===== src/rtl/barrett_pkg.sv =====
// rtl/barrett_pkg.sv - shared widths, stage count and config record for the Barrett reducer
package barrett_pkg;
    localparam int DEF_DATA_WIDTH = 48;
    localparam int DEF_Q_WIDTH    = 23;
    localparam int DEF_K_WIDTH    = 6;
    localparam int NUM_STAGES     = 4;

    typedef struct packed {
        logic [DEF_Q_WIDTH-1:0] q;
        logic [DEF_Q_WIDTH+1:0] mu;
        logic [DEF_K_WIDTH-1:0] k;
    } barrett_cfg_t;
endpackage


===== src/rtl/barrett_cond_sub.sv =====
// rtl/barrett_cond_sub.sv - two conditional subtractions of q, folding r < 3q into r < q
module barrett_cond_sub #(
    parameter int W = 23
) (
    input  logic [W+1:0] r_i,
    input  logic [W-1:0] q_i,
    output logic [W-1:0] res_o
);
    logic [W+1:0] q_ext;
    logic [W+1:0] r1;

    assign q_ext = {2'b00, q_i};
    assign r1    = (r_i >= q_ext) ? (r_i - q_ext) : r_i;
    assign res_o = (r1 >= q_ext) ? W'(r1 - q_ext) : W'(r1);
endmodule


===== src/rtl/barrett_reduce_pipe.sv =====
// rtl/barrett_reduce_pipe.sv - 4-stage elastic Barrett reduction x mod Q
module barrett_reduce_pipe
    import barrett_pkg::*;
#(
    parameter int DATA_WIDTH = DEF_DATA_WIDTH,
    parameter int Q_WIDTH    = DEF_Q_WIDTH,
    parameter int K_WIDTH    = DEF_K_WIDTH
) (
    input  logic                  clk,
    input  logic                  rst_n,
    input  logic                  cfg_we,
    input  logic [Q_WIDTH-1:0]    cfg_q,
    input  logic [Q_WIDTH+1:0]    cfg_mu,
    input  logic [K_WIDTH-1:0]    cfg_k,
    output logic                  cfg_err,
    input  logic                  in_valid,
    output logic                  in_ready,
    input  logic [DATA_WIDTH-1:0] in_data,
    output logic                  out_valid,
    input  logic                  out_ready,
    output logic [Q_WIDTH-1:0]    out_data,
    output logic                  busy
);
    localparam int RW = Q_WIDTH + 2;
    localparam int PW = 2 * RW;

    logic [Q_WIDTH-1:0]    q_q;
    logic [RW-1:0]         mu_q;
    logic [K_WIDTH-1:0]    k_q;
    logic                  cfg_err_q, cfg_err_d;
    logic [NUM_STAGES-1:0] valid_q;
    logic [NUM_STAGES-1:0] stage_ready;

    logic [PW-1:0]         s1_prod_q, s1_prod_d;
    logic [RW-1:0]         s1_x_q;
    logic [RW-1:0]         s2_p_q, s2_p_d;
    logic [RW-1:0]         s2_x_q;
    logic [RW-1:0]         s3_r_q, s3_r_d;
    logic [Q_WIDTH-1:0]    s4_res_q, s4_res_d;

    logic [K_WIDTH-1:0]    k_m1;
    logic [K_WIDTH:0]      k_p1;
    logic [RW-1:0]         q1, q3;
    logic                  in_fire, cfg_accept;

    // A stage may load when empty or when its successor drains this cycle.
    assign stage_ready[3] = !valid_q[3] || out_ready;
    assign stage_ready[2] = !valid_q[2] || stage_ready[3];
    assign stage_ready[1] = !valid_q[1] || stage_ready[2];
    assign stage_ready[0] = !valid_q[0] || stage_ready[1];

    assign in_ready   = stage_ready[0] && (q_q != '0);
    assign in_fire    = in_valid && in_ready;
    assign busy       = |valid_q;
    assign cfg_accept = cfg_we && !busy && !in_valid;
    assign cfg_err_d  = cfg_we && !cfg_accept;

    // For x < Q^2 the shifted operand and quotient estimate fit in RW bits.
    assign k_m1      = k_q - K_WIDTH'(1);
    assign k_p1      = (K_WIDTH+1)'(k_q) + (K_WIDTH+1)'(1);
    assign q1        = RW'(in_data >> k_m1);
    assign s1_prod_d = PW'(q1) * PW'(mu_q);
    assign q3        = RW'(s1_prod_q >> k_p1);
    assign s2_p_d    = q3 * RW'(q_q);
    assign s3_r_d    = s2_x_q - s2_p_q;

    barrett_cond_sub #(.W(Q_WIDTH)) u_cond_sub (
        .r_i   (s3_r_q),
        .q_i   (q_q),
        .res_o (s4_res_d)
    );

    always_ff @(posedge clk or negedge rst_n) begin
        if (!rst_n) begin
            q_q       <= '0;
            mu_q      <= '0;
            k_q       <= '0;
            cfg_err_q <= 1'b0;
            valid_q   <= '0;
            s1_prod_q <= '0;
            s1_x_q    <= '0;
            s2_p_q    <= '0;
            s2_x_q    <= '0;
            s3_r_q    <= '0;
            s4_res_q  <= '0;
        end else begin
            cfg_err_q <= cfg_err_d;
            if (cfg_accept) begin
                q_q  <= cfg_q;
                mu_q <= cfg_mu;
                k_q  <= cfg_k;
            end
            if (stage_ready[0]) begin
                valid_q[0] <= in_fire;
                s1_prod_q  <= s1_prod_d;
                s1_x_q     <= RW'(in_data);
            end
            if (stage_ready[1]) begin
                valid_q[1] <= valid_q[0];
                s2_p_q     <= s2_p_d;
                s2_x_q     <= s1_x_q;
            end
            if (stage_ready[2]) begin
                valid_q[2] <= valid_q[1];
                s3_r_q     <= s3_r_d;
            end
            if (stage_ready[3]) begin
                valid_q[3] <= valid_q[2];
                s4_res_q   <= s4_res_d;
            end
        end
    end

    assign cfg_err   = cfg_err_q;
    assign out_valid = valid_q[3];
    assign out_data  = s4_res_q;
endmodule


===== config.mk =====
export PLATFORM = ihp-sg13g2
export DESIGN_NAME = barrett_reduce_pipe
export DESIGN_NICKNAME = d
export VERILOG_FILES = /design/src/rtl/barrett_pkg.sv /design/src/rtl/barrett_cond_sub.sv /design/src/rtl/barrett_reduce_pipe.sv
export SDC_FILE = /design/constraint.sdc
export NUM_CORES = 2
export LEC_CHECK = 0
export BUFFER_PORTS_ARGS = -buffer_cell sg13g2_buf_4
export CAP_MARGIN = 20
export CORE_MARGIN = 20
export CORE_UTILIZATION = 51
export DETAILED_ROUTE_END_ITERATION = 7
export PLACE_DENSITY_LB_ADDON = 0.3
export SYNTH_ARGS = -nofsm -noshare
export SYNTH_HDL_FRONTEND = slang
export SYNTH_SLANG_ARGS = --single-unit

===== constraint.sdc =====
create_clock -name clk -period 7.3 [get_ports clk]
set_input_delay 0.73 -clock clk [delete_from_list [all_inputs] [get_ports clk]]
set_output_delay 0.73 -clock clk [all_outputs]
set_load 0.05 [all_outputs]

==> out/results.md <==
## Floorplanning
* **tap cell instance count** 0
* **area inside the core boundary** 0.232 mm²
* **die area** 0.274 mm²
* **floorplan row count** 127
* **number of top-level design ports** 134
* **overall die width** 524 µm
* **starting utilization of the core area** 51.4%
* **die height** 524 µm

## Run status
* **run status** finished with violations
* **failing checks** fanout limit

## Worst setup path
* **slowest stage cell, crit path** xnor2_1
* **data arrival time at the worst-slack endpoint** 7.15 ns
* **nature of the critical path startpoint** flip-flop
* **Worst Setup Path Type** flip-flop to flip-flop
* **crit-path max cell delay** 0.41 ns
* **Required @ worst endpoint** 7.46 ns
* **element type at the critical path end** flip-flop
* **critical path fanouts, max** 7
* **cell mode on critical path** o21ai_1

## Finish
* **Layout Utilization** 49.8%
* **Layout Area Growth over Synthesis** -3.08%
* **fin nets** 10100
* **proportion of layout cells with a drive suffix above 1** 3.76%

## Global route
* **number of global-route vias before repair** 64900
* **global-route wire length before repair** 468 mm
* **busiest grt layer** Metal2
* **grt Metal4 use** 2.85%
* **all-layer global routing usage** 14.5%
* **number of antenna violations at the first check in global routing** 1
* **maximum number of pins on one net before global-route repair** 9
* **Metal2 GRT Util** 33.3%
* **Metal3 track utilization from global routing** 22.3%
* **GRT overflow** 0

## Logic synthesis
* **distinct cell type count after synthesis** 41
* **syn avg cell area** 11.4 µm²
* **cell area after synthesis** 0.119 mm²
* **flip-flop cell with the highest count after synthesis** dfrbpq_1
* **top area cells in the synthesized netlist** xnor2_1 16%, dfrbpq_1 9.5%, nand2_1 8.8%, o21ai_1 7.9%, buf_1 5.9%
* **top cells by count, synth** 1441 x nand2_1, 1293 x xnor2_1, 1039 x o21ai_1
* **number of cells produced by synthesis** 10500
* **Ys Warns** 1
* **Synth top area share** 15.7%
* **cell with the most instances after synthesis** nand2_1
* **sequential fraction of the synthesis area** 9.49%
* **Yosys reg bits** 231
* **Synthesized Nets** 10600
* **cell taking the most area after synthesis** xnor2_1

## Clock tree
* **insertion delay of the later-clocked pin in the worst-skew pair** 0.29 ns
* **number of buffers added by the clock tree synthesis step** 39
* **H-tree Lvls** 3
* **clock tree buffer depth** 3
* **CTS tree** built
* **CTS root buf** buf_16
* **Post-CTS Hold Fix Bufs** 0
* **clock sinks** 231
* **clock transition at the registers of the reported paths** 0.03 ns

## Placement
* **DPL Wire Length** 273 mm
* **routability cong.** 0.667
* **Buffers on Ports** 133

## Drt
* **Metal2 Wirelength** 141 mm
* **routed wire length on Metal4** 41.1 mm
* **length of routed Metal3 wiring** 135 mm
* **wire length per cell** 32.2 µm
* **wire length after detailed routing** 322 mm
* **via-per-instance ratio** 7.18
* **DRC violation count after routing** 0
* **post-detailed-route count of antenna-violating nets** 0
* **overall via count from detail_route** 71900
* **drt initial violations** 6502
* **router iterations before antenna repair** 5

## STA
* **worst relative slew slack** 75.2%
* **minimum hold slack** 0.281 ns
* **Min Clock Period, post-route** 6.99 ns
* **sum of negative setup slack** 0 ns
* **Worst Skew** 0.0157 ns
* **pins over their fanout limit** 1
* **Worst Max-Slew Pin Slew** 0.621 ns
* **count of final setup violators** 0
* **number of endpoints with negative hold slack in the final report** 0
* **f_max** 0.143 GHz
* **post-route fraction of the period consumed by the critical path** 95.7%
* **pins over their slew limit** 0

## Hold path
* **min-delay worst type** flip-flop to flip-flop

## Job
* **# Max-Cap Violations** 0

==> metal layers <==
| layer | part of all wire, % | up-vias |
|---|---|---|
| Metal5 | 1.8 | - |
| Metal4 | 13 | 395 |
| Metal3 | 42 | 4613 |
| Metal2 | 44 | 32900 |
| Metal1 | - | 34000 |
==> logic make-up (layout without fill, tap and decap cells) <==
family | count (synthesis) | after routing | share of synthesized area (%)
AND/OR/NAND/NOR | 3909 | 3909 | 27.9
AO/OA/AOI/OAI | 2458 | 2458 | 20.8
buffers and inverters | 1785 | 1342 | 13.5
other | 0 | 2 | 0
flip-flops | 231 | 231 | 9.49
multiplexers | 376 | 376 | 7.65
XOR/XNOR | 1698 | 1698 | 20.7
==> registers in the layout, summed over array words and instances (netlist names) <==
name       flops
s1_x_q        25
k_q            6
s2_x_q        25
s1_prod_q     49
q_q           23
s3_r_q        25
valid_q        4
cfg_err        1
out_data      23
s2_p_q        25
mu_q          25
==> final cells by class <==
cell class | count | area, µm²
antenna | 2 | 10.9
clock buffer | 42 | 1910
clock inverter | 2 | 14.5
fill | 14300 | 116000
inverter | 289 | 1580
multi-input combinational | 8441 | 92000
sequential | 231 | 11300
timing repair buffer | 1009 | 8780
==> layout by cell type (no fill, tap or decap), drive strengths merged, types with 115 or more instances in the layout <==
cell    instances
nor3          152
dfrbpq        231
nor2          772
nand2b        193
a22oi         229
nor2b         141
inv           291
a221oi        166
buf          1051
o21ai        1039
and2          290
a21o          305
nand4         148
a21oi         719
mux2          261
nand3         248
or2           149
xnor2        1293
nand2        1450
mux4          115
xor2          405
==> through the flow <==
stage,setup WS (ns),area [µm²],std cells
global route,-0.0501,116000,10000
floorplan,1.48,119000,10500
global placement,-0.145,112000,9836
CTS,0.00193,114000,9894
finish,0.313,116000,10000
detailed placement,-0.238,112000,9836
==> path summary, 6_finish.rpt <==
| check | start | end | slack (ns) | cells past startpoint |
|---|---|---|---|---|
| max in group asynchronous | rst_n | mu_q[19]$_DFFE_PN0P_ | 4.84 | 8 |
| setup / recovery | k_q[1]$_DFFE_PN0P_ | s1_prod_q[49]$_DFFE_PN0P_ | 0.31 | 41 |
| setup reg to reg | k_q[1]$_DFFE_PN0P_ | s1_prod_q[49]$_DFFE_PN0P_ | 0.31 | 41 |
| hold reg to reg | out_data[22]$_DFFE_PN0P_ | out_data[22]$_DFFE_PN0P_ | 0.28 | 2 |
| hold / removal | out_data[22]$_DFFE_PN0P_ | out_data[22]$_DFFE_PN0P_ | 0.28 | 2 |
| min in group asynchronous | rst_n | valid_q[3]$_DFFE_PN0P_ | 0.64 | 1 |
==> worst max-delay path: cells and delay by family (launching register included) <==
family / cells / cell delay [ns]
and+or+nand+nor: 5 / 1.07
AOI/OAI and AO/OA: 21 / 2.64
buffers and inverters: 8 / 1.29
muxes: 1 / 0.21
xor gates and xnor gates: 6 / 1.42
DFF: 1 / 0.21
==> what timing repair did <==
item,in CTS,in global routing
pin swaps,9,72
setup endpoints to repair,10,29
setup buffers,14,120
resized for setup,2,42
Power is left out: the tool's default activity adds up to more than one toggle a clock period on the data nets, which glitch-free logic cannot reach.
